**config.mk**
```make
export PLATFORM = asap7
export DESIGN_NAME = pc_fetch_stage
export DESIGN_NICKNAME = d
export VERILOG_FILES = /design/src/rtl/pc_fetch_stage.sv
export SDC_FILE = /design/constraint.sdc
export NUM_CORES = 1
export LEC_CHECK = 0
export ABC_CLOCK_PERIOD_IN_PS = 245
export BUFFER_PORTS_ARGS = -buffer_cell BUFx2_ASAP7_75t_R
export CAP_MARGIN = 5
export CORE_MARGIN = 0.75
export CORE_UTILIZATION = 30
export CORNER = BC
export CTS_CLUSTER_SIZE = 40
export DETAILED_ROUTE_END_ITERATION = 7
export HOLD_SLACK_MARGIN = 3.0
export PLACE_DENSITY = 0.49
export SYNTH_ARGS = -nofsm -noshare
export SYNTH_HDL_FRONTEND = slang
export SYNTH_SLANG_ARGS = --single-unit
```
**constraint.sdc**
```tcl
# times in ps, capacitances in fF
create_clock -name clk -period 245 [get_ports clk]
set_clock_uncertainty 10 [all_clocks]
set_input_delay 49 -clock clk [delete_from_list [all_inputs] [get_ports clk]]
set_output_delay 49 -clock clk [all_outputs]
set_load 1 [all_outputs]
```
**src/rtl/pc_fetch_stage.sv**
```systemverilog
// rtl/pc_fetch_stage.sv - PC fetch stage: one outstanding imem request, held instruction with PC and PC+INC
module pc_fetch_stage #(
  parameter int               WIDTH    = 32,
  parameter logic [WIDTH-1:0] RESET_PC = '0,
  parameter int               INC      = 4
) (
  input  logic             clk,
  input  logic             reset,
  output logic             imem_req,
  output logic [WIDTH-1:0] imem_addr,
  input  logic             imem_ack,
  input  logic [WIDTH-1:0] imem_data,
  input  logic             stall,
  input  logic             redirect,
  input  logic [WIDTH-1:0] redirect_pc,
  output logic [WIDTH-1:0] ir,
  output logic [WIDTH-1:0] ir_pc,
  output logic [WIDTH-1:0] ir_pc4,
  output logic             ir_valid,
  output logic [WIDTH-1:0] pc
);

  typedef enum logic [1:0] {IDLE, REQ, OUT} state_t;

  localparam logic [WIDTH-1:0] INC_W = WIDTH'(INC);

  state_t           state, state_nxt;
  logic             req_nxt, valid_nxt;
  logic [WIDTH-1:0] pc_nxt, ir_nxt, ir_pc_nxt, ir_pc4_nxt;

  // The address is the PC register itself, so it can only move on ack or redirect.
  assign imem_addr = pc;

  always_ff @(posedge clk) begin
    if (reset) begin
      state    <= IDLE;
      pc       <= RESET_PC;
      imem_req <= 1'b0;
      ir_valid <= 1'b0;
      ir       <= '0;
      ir_pc    <= '0;
      ir_pc4   <= '0;
    end else begin
      state    <= state_nxt;
      pc       <= pc_nxt;
      imem_req <= req_nxt;
      ir_valid <= valid_nxt;
      ir       <= ir_nxt;
      ir_pc    <= ir_pc_nxt;
      ir_pc4   <= ir_pc4_nxt;
    end
  end

  always_comb begin
    state_nxt  = state;
    pc_nxt     = pc;
    req_nxt    = imem_req;
    valid_nxt  = ir_valid;
    ir_nxt     = ir;
    ir_pc_nxt  = ir_pc;
    ir_pc4_nxt = ir_pc4;
    case (state)
      IDLE: begin
        if (redirect) pc_nxt = redirect_pc;
        state_nxt = REQ;
        req_nxt   = 1'b1;
      end
      REQ: begin
        // Redirect wins over a same-cycle ack; the returned word is dropped.
        if (redirect) begin
          pc_nxt = redirect_pc;
        end else if (imem_ack) begin
          ir_nxt     = imem_data;
          ir_pc_nxt  = pc;
          ir_pc4_nxt = pc + INC_W;
          valid_nxt  = 1'b1;
          pc_nxt     = pc + INC_W;
          req_nxt    = 1'b0;
          state_nxt  = OUT;
        end
      end
      OUT: begin
        if (redirect) begin
          pc_nxt    = redirect_pc;
          valid_nxt = 1'b0;
          req_nxt   = 1'b1;
          state_nxt = REQ;
        end else if (!stall) begin
          valid_nxt = 1'b0;
          req_nxt   = 1'b1;
          state_nxt = REQ;
        end
      end
      default: begin
        state_nxt = IDLE;
        req_nxt   = 1'b0;
        valid_nxt = 1'b0;
      end
    endcase
  end

endmodule

```
==> results.yml, run 1 <==
status:
  outcome: "finished, final reports clean"
logic_synthesis:
  async_flop_share: 0
  synth_area_leaders: "DFFHQNx1 40%, OA211x2 11%, BUFx2 6.8%, INVx1 6.1%, NAND2x1 5.3%"
  yosys_warnings: 1
  yosysMostFrequentCell: "INVx1"
  synth.yosys.seq_area_share: 0.398
  ys_ff_latch: 129
  postSynthAreaPerCell_um2: 0.123
  synth_common_cells: "131 x INVx1, 129 x DFFHQNx1, 90 x OA211x2, 88 x BUFx2, 57 x NAND2x1"
  yosysTopAreaCell: "DFFHQNx1"
  ys.flop_type: "DFFHQNx1"
  syn_area_um2: 94.4
  synth_fp_nets: 837
  yosysTopAreaCellShare: 0.398
  syn_inst: 768
  synth.distinct_cells: 29
timing:
  hold_viol_final: 0
  fin_hold_ws_ps: 6.48
  finalSetupTns_ps: 0
  setup_slack_ps: 18.5
  min_period_ps: 226
  worst_pin_slew_ps: 99.8
  max_slew_margin: 0.688
  setup_violations: 0
  final-max-slew-violation-count: 0
  rsz0062_at_grt: "false"
  min_period_over_period: 0.924
  max_freq_mhz: 4420
cts:
  clk_latency_ps: 62
  cts_tree: "built"
  cts_setup_buffers: 0
  holdBufCountCts: 44
  ctsResizeCount: 0
  cts.sinks: 129
  clk_pin_slew_worst_paths_ps: 12
  numCtsBuffers: 17
  clockRootBuffer: "BUFx4"
  cts_htree_levels: 4
  cts_buffer_depth: 2
setup_path:
  r2r_cells: 6
  path_max_fanout: 7
  path_cells: "OR4x1, OR4x1, BUFx3, OA21x2, OR3x1, AOI221x1"
  cp_data_arrival_time_ps: 264
  required_ps: 283
  critPathLaunchType: "flop"
  critPathSlowestCell: "DFFHQNx1"
  timing.critical_path.mode_cell: "OR4x1"
  r2r_slack_ps: 19
  critPathCaptureType: "flop"
  worstSetupPathType: "flop to flop"
  regToRegStartpoint: "imem_addr[12]"
  critPathMaxStageDelay_ps: 46
  r2r-end: "imem_addr[27]"
floorplan:
  die_w_um: 19.2
  die_area_um2: 370
  start_util: 0.304
  io_pins: 231
  core_um2: 311
  rows: 65
  die_y_um: 19.2
finish:
  antenna_cells: 0
  nFillCells: 1634
  design_area_um2: 123
  area_delta_synth_final_pct: 30.6
  fin_nets: 1095
  drive_gt1_frac: 0.532
detailed_routing:
  postRouteAntennaNets: 0
  wl_m4_um: 188
  drc: 0
  wl_m3_um: 1120
  routed_via_density: 6.53
  drt-pass1-iter-count: 4
  wl_m2_um: 1130
  num_vias: 7630
  wl_per_cell_um: 2.19
  finalWirelength_um: 2560
  drtIter0Drc: 182
grt:
  track_usage: 0.0827
  grt_pass1_vias: 7055
  gr-total-overflow: 0
  grt_max_degree: 41
  grt_pass1_wl_um: 3800
flow_run:
  cap_violations: 0
pwr:
  p_total_mw: 2.30
  leakage_nw: 79.8
  power.density_nw_per_um2: 18700
  vdd_drop_max_mv: 5.32
placed_design:
  post-place-ws_ps: 14.5
  placed_area_um2: 113
  gp_congestion: 0.557
  port_buffers: 230
  dp_hpwl_um: 1870
worst_hold_path:
  min_path_cells: 4
  hp-class: "primary input to flop"
  hold_path_end: "imem_addr[15]"
  min_from: "redirect_pc[15]"
## sequential cells by signal, indices dropped and copies added, names as in the netlist
signal,flops
ir_pc,32
imem_addr,32
ir,32
ir_pc4,30
state,2
ir_valid,1
## layout by cell type, fill, tap and decap left out, drive strengths merged, types with 5 or more instances in the layout
master / synthesis / routed
AND3: 11 / 11
BUF: 96 / 357
OR3: 24 / 24
AOI211: 11 / 11
OR4: 19 / 19
NAND2: 57 / 57
AND2: 11 / 11
NOR2: 25 / 25
OA21: 28 / 28
AO22: 6 / 6
INV: 131 / 140
OAI21: 10 / 10
OA211: 90 / 90
AO221: 5 / 5
AOI221: 7 / 7
DFFHQN: 129 / 129
AO21: 27 / 27
OR2: 44 / 44
AOI21: 16 / 16
XNOR2: 7 / 7
## metal layers
layer,track usage,share of wire,vias to the layer above
M6,0,0,0
M2,0.203,0.44,4037
M3,0.150,0.44,412
M4,0.0254,0.073,140
M1,-,-,3041
M7,0,0,-
M5,0.0280,0.048,0
## final cells by class
cell class | instances | area (µm²) | share of cell area
clock buffers | 22 | 5.15 | 0.0418
repair buffers | 335 | 25.9 | 0.210
inverters | 131 | 5.74 | 0.0466
clock inverters | 10 | 1.18 | 0.00958
multi-input cells | 412 | 43.9 | 0.356
flip-flops and latches | 129 | 37.6 | 0.305
well taps | 130 | 3.79 | 0.0308
## per-stage QoR
step	utilization	cells
after floorplan	-	768
after global placement	0.364	1085
after detailed placement	0.364	1085
after CTS	0.395	1161
after global routing	0.397	1169
final	0.397	1169
## kinds of logic after synthesis
logic type             count (synthesis)  share of synthesized area
flip-flops                           129                      0.398
AO/OA/AOI/OAI                        206                      0.261
AND/OR/NAND/NOR                      199                      0.191
XOR/XNOR                               7                     0.0119
buffers and inverters                227                      0.138
## how the worst max path moves through the flow
stage | startpoint | endpoint | slack (ps) | cells past startpoint
after CTS | imem_addr[12] | imem_addr[27] | 19 | 6
final | imem_addr[12] | imem_addr[27] | 19 | 6
after global placement | redirect | ir_pc4[3] | 16 | 7
after detailed placement | redirect | ir_pc4[3] | 14 | 7
after floorplan | imem_addr[3] | imem_addr[25] | 14 | 7
after global routing | imem_addr[12] | imem_addr[27] | 13 | 6
## report_power, final
part	leakage, nW	internal (mW)	switching [mW]
registers	21.0	0.855	0.0228
clock network	5.80	0.631	0.390
logic	53.0	0.212	0.191
total	79.8	1.70	0.604
## worst max-delay path: cells and delay by family, from the launching register on
family,cells,cell delay (ps)
AND/OR/NAND/NOR,3,99
buffers and inverters,1,26
flip-flops,1,46
AO/OA/AOI/OAI,2,30
(Power assumes the default switching activity.)
==> run 2: changes to the inputs <==
ABC_AREA = 1   (was unset)
PLACE_DENSITY = 0.55   (was 0.49)
==> results.yml, run 2 <==
setup_path:
  required_ps: 186
  path_max_fanout: 5
  critPathCaptureType: "primary output"
  critPathMaxStageDelay_ps: 53
  worstSetupPathType: "flop to primary output"
  critPathLaunchType: "flop"
  path_cells: "INVx1, BUFx2"
  critPathSlowestCell: "DFFHQNx1"
  cp_data_arrival_time_ps: 165
finish:
  final_cell_mix: "342 x BUFx2, 161 x OA21x2, 137 x INVx1"
  antenna_cells: 0
  drive_gt1_frac: 0.532
  final_common_cell: "BUFx2"
  seq_area_um2: 37.6
  nFillCells: 1679
  multi_input_area_um2: 49.9
  fin_nets: 1195
  area_delta_synth_final_pct: 30.0
grt:
  grt_max_degree: 44
  grt_pass1_vias: 7464
  track_usage: 0.0827
  gr-total-overflow: 0
  grt_pass1_wl_um: 4020
cts:
  cts_tree: "built"
  cts_buffer_depth: 2
  cts.sinks: 129
  clk_pin_slew_worst_paths_ps: 13
  cts_htree_levels: 4
  clk_latency_ps: 64
  numCtsBuffers: 17
  clockRootBuffer: "BUFx4"
timing:
  min_period_over_period: 0.914
  min_period_ps: 224
  setup_violations: 0
  max_freq_mhz: 4460
  worst_pin_slew_ps: 86.2
  fin_hold_ws_ps: 7.53
  rsz0062_at_grt: "false"
  hold_viol_final: 0
  finalSetupTns_ps: 0
  final-max-slew-violation-count: 0
  max_slew_margin: 0.731
floorplan:
  die_area_um2: 394
  start_util: 0.305
  rows: 67
  die_w_um: 19.8
  io_pins: 231
  die_y_um: 19.8
  core_um2: 331
logic_synthesis:
  postSynthAreaPerCell_um2: 0.121
  synth_common_cells: "161 x OA21x2, 139 x INVx1, 129 x DFFHQNx1, 64 x AOI21x1, 62 x NAND2x1"
  yosys_warnings: 1
  synth.distinct_cells: 28
  yosysTopAreaCellShare: 0.373
  ys.flop_type: "DFFHQNx1"
  synth_fp_nets: 901
  syn_area_um2: 101
  ys_ff_latch: 129
  yosysTopAreaCell: "DFFHQNx1"
  async_flop_share: 0
  syn_inst: 832
  yosysMostFrequentCell: "OA21x2"
  synth_area_leaders: "DFFHQNx1 37%, OA21x2 16%, AOI21x1 7.4%, INVx1 6.0%, NAND2x1 5.4%"
  synth.yosys.seq_area_share: 0.373
detailed_routing:
  postRouteAntennaNets: 0
  routed_via_density: 6.24
  drtIter0Drc: 125
  drc: 0
  finalWirelength_um: 2670
  wl_per_cell_um: 2.10
  drt-pass1-iter-count: 4
  num_vias: 7945
pwr:
  power.density_nw_per_um2: 17900
  p_total_mw: 2.34
  leakage_nw: 82.1
  vdd_drop_max_mv: 6.48
placed_design:
  dp_hpwl_um: 1970
  gp_congestion: 0.578
  port_buffers: 230
flow_run:
  cap_violations: 0
worst_hold_path:
  hp-class: "primary input to flop"
status:
  outcome: "finished, final reports clean"
-- run 2: changes by cell type after synthesis, sizes merged, moves of 19 or more --
| cell | previous run | this run |
|---|---|---|
| AO21 | 27 | 59 |
| OA21 | 28 | 161 |
| OA211 | 90 | 6 |
| OR3 | 24 | 0 |
| AOI21 | 16 | 64 |
| NOR2 | 25 | 54 |
| OR2 | 44 | 2 |
| OR4 | 19 | 0 |
-- run 2: power by group --
| group | internal [mW] | total [mW] | switching (mW) | leakage, nW |
|---|---|---|---|---|
| Combinational | 0.231 | 0.448 | 0.217 | 55.6 |
| Sequential | 0.863 | 0.903 | 0.0408 | 21.0 |
| Clock | 0.605 | 0.993 | 0.388 | 5.56 |
-- run 2: repair_timing --
action / in CTS / in global routing
resized for setup: 0 / 0
endpoints found under the hold margin: 57 / 2
hold buffers: 110 / 2
setup buffers: 0 / 0
-- run 2: layout make-up --
class / instances / share of cell area
Multi-Input combinational cell: 476 / 0.380
Timing Repair Buffer: 359 / 0.205
Clock inverter: 9 / 0.0119
Inverter: 143 / 0.0487
Tap cell: 134 / 0.0298
Sequential cell: 129 / 0.287
Clock buffer: 23 / 0.0379
-- run 2: cells by family after synthesis --
| family | count (synthesis) | synth area share |
|---|---|---|
| buffers and inverters | 227 | 0.133 |
| xor gates and xnor gates | 15 | 0.0238 |
| AOI/OAI and AO/OA | 303 | 0.313 |
| and+or+nand+nor | 158 | 0.157 |
| DFF | 129 | 0.373 |
-- run 2: critical path: cells and delay by family (launching register included) --
kind                   cells  cell delay, ps
buffers and inverters      2              48
DFF                        1              53
-- run 2: per-stage QoR --
stage               area, µm²  std cells   util  worst slack (ps)
CTS                       131       1271  0.396              16.2
global route              131       1273  0.396              11.7
global placement          117       1129  0.352              25.1
floorplan                 101        832      -              43.4
finish                    131       1273  0.396              21.0
detailed placement        117       1129  0.352              23.9
-- run 2: final timing paths --
path	cells after the start	slack [ps]	end	from
worst min register to register	2	36	ir_valid	ir_valid
worst max-delay path	2	21	imem_addr[6]	imem_addr[6]
worst min-delay path	3	8	imem_addr[0]	redirect_pc[0]
worst max register to register	7	33	ir_pc4[18]	state[1]
-- run 2: routing by layer --
layer  wire [µm]  vias to the layer above  GRT usage
M1             -                     3204          -
M2          1110                     4180      0.194
M3          1220                      428      0.158
M4           206                      133     0.0249
M5           132                        0     0.0276
M6             0                        0          0
M7             0                        -          0
==> run 3: changes to the inputs <==
SETUP_SLACK_MARGIN = 40.0   (was unset)
==> results.yml, run 3 (synthesis gave the netlist of run 2 again) <==
setup_path:
  r2r_cells: 6
  cp_data_arrival_time_ps: 250
  critPathLaunchType: "flop"
  required_ps: 290
  cp-startpoint: "state[0]"
  worstSetupPathType: "flop to flop"
  r2r_slack_ps: 40
  r2r-end: "imem_addr[17]"
  regToRegStartpoint: "state[0]"
  critPathCaptureType: "flop"
  path_max_fanout: 21
floorplan:
  core_um2: 331
  die_w_um: 19.8
  die_y_um: 19.8
  io_pins: 231
  start_util: 0.305
  rows: 67
  die_area_um2: 394
finish:
  design_area_um2: 138
  fin_nets: 1245
  drive_gt1_frac: 0.597
  final_common_cell: "BUFx2"
  final_cell_mix: "316 x BUFx2, 161 x OA21x2, 112 x INVx1"
  post-route-util: 0.417
  antenna_cells: 0
  area_delta_synth_final_pct: 36.9
  fin_cells: 1323
placed_design:
  dp_hpwl_um: 1970
  gp_congestion: 0.578
  post-place-ws_ps: 23.9
  place_inst: 1129
  port_buffers: 230
  placed_area_um2: 117
flow_run:
  cap_violations: 0
timing:
  rsz0062_at_grt: "true"
  min_period_over_period: 0.836
  max_slew_margin: 0.726
  hold_viol_final: 0
  max_freq_mhz: 4880
  worst_pin_slew_ps: 87.6
  min_period_ps: 205
  fin_hold_ws_ps: 5.77
  final-max-slew-violation-count: 0
  finalSetupTns_ps: 0
  setup_violations: 0
  setup_slack_ps: 40.1
worst_hold_path:
  min_from: "redirect_pc[15]"
  hold_path_end: "imem_addr[15]"
  hp-class: "primary input to flop"
  min_path_cells: 4
detailed_routing:
  drtIter0Drc: 134
  wl_per_cell_um: 2.06
  routed_via_density: 6.16
  num_vias: 8154
  drt-pass1-iter-count: 4
  finalWirelength_um: 2720
  drc: 0
  postRouteAntennaNets: 0
grt:
  grt_pass1_wl_um: 4070
  grt_pass1_vias: 7603
  gr-total-overflow: 0
  grt_max_degree: 44
  track_usage: 0.0839
cts:
  clk_pin_slew_worst_paths_ps: 13
  cts.sinks: 129
  numCtsBuffers: 17
  clockRootBuffer: "BUFx4"
  cts_htree_levels: 4
  clk_latency_ps: 64
  cts_tree: "built"
  cts_buffer_depth: 2
pwr:
  p_total_mw: 2.41
  power.density_nw_per_um2: 17400
  vdd_drop_max_mv: 6.51
  leakage_nw: 90.3
status:
  outcome: "finished, final reports clean"
[run 3: cell types whose count changed in the layout (fill, tap and decap cells not counted), moves of 10 or more]
cell      before  now
BUFx3          8   74
BUFx2        342  316
INVx1        137  112
DFFHQNx1     129  111
DFFHQNx2       0   18
INVx2          4   21
BUFx6f         9   19
[run 3: routing by layer]
layer	vias to the layer above	GRT usage	wire length [µm]
M1	3302	-	-
M2	4279	0.195	1120
M3	438	0.162	1260
M4	135	0.0272	216
M5	0	0.0264	132
M6	0	0	0
M7	-	0	0
[run 3: repair_timing]
item,4_1_cts,5_1_grt
endpoints found under the hold margin,56,6
setup endpoints to repair,69,140
pin swaps,1,8
setup buffers,33,19
hold buffers,104,6
gates resized for setup,47,46
[run 3: worst max-delay path, cell delays in order, from the launching register on]
cell and delay (ps):
DFFHQNx2 53, INVx4 11, AND3x1 26, INVx2 20, BUFx6f 22, OR2x2 26, AOI21x1 9
[run 3: cell type report]
| type | instances | area, µm² |
|---|---|---|
| clock buffers | 23 | 4.97 |
| clock inverters | 9 | 1.56 |
| fillers | 1720 | 193 |
| inverters | 143 | 6.88 |
| multi-input cells | 476 | 50.8 |
| flip-flops and latches | 129 | 37.9 |
| well taps | 134 | 3.91 |
| repair buffers | 409 | 32.3 |
[run 3: worst max-delay path by stage]
| stage | cells past startpoint | end |
|---|---|---|
| final | 6 | imem_addr[17] |
| after global routing | 2 | imem_addr[8] |
| after detailed placement | 7 | imem_addr[17] |
| after floorplan | 6 | imem_addr[10] |
| after CTS | 2 | pc[11] |
| after global placement | 7 | imem_addr[17] |
[run 3: report_power, final]
group | internal, mW | total [mW] | switching (mW)
sequential | 0.866 | 0.896 | 0.0303
clock | 0.606 | 0.996 | 0.390
combinational | 0.273 | 0.517 | 0.243
total | 1.74 | 2.41 | 0.664
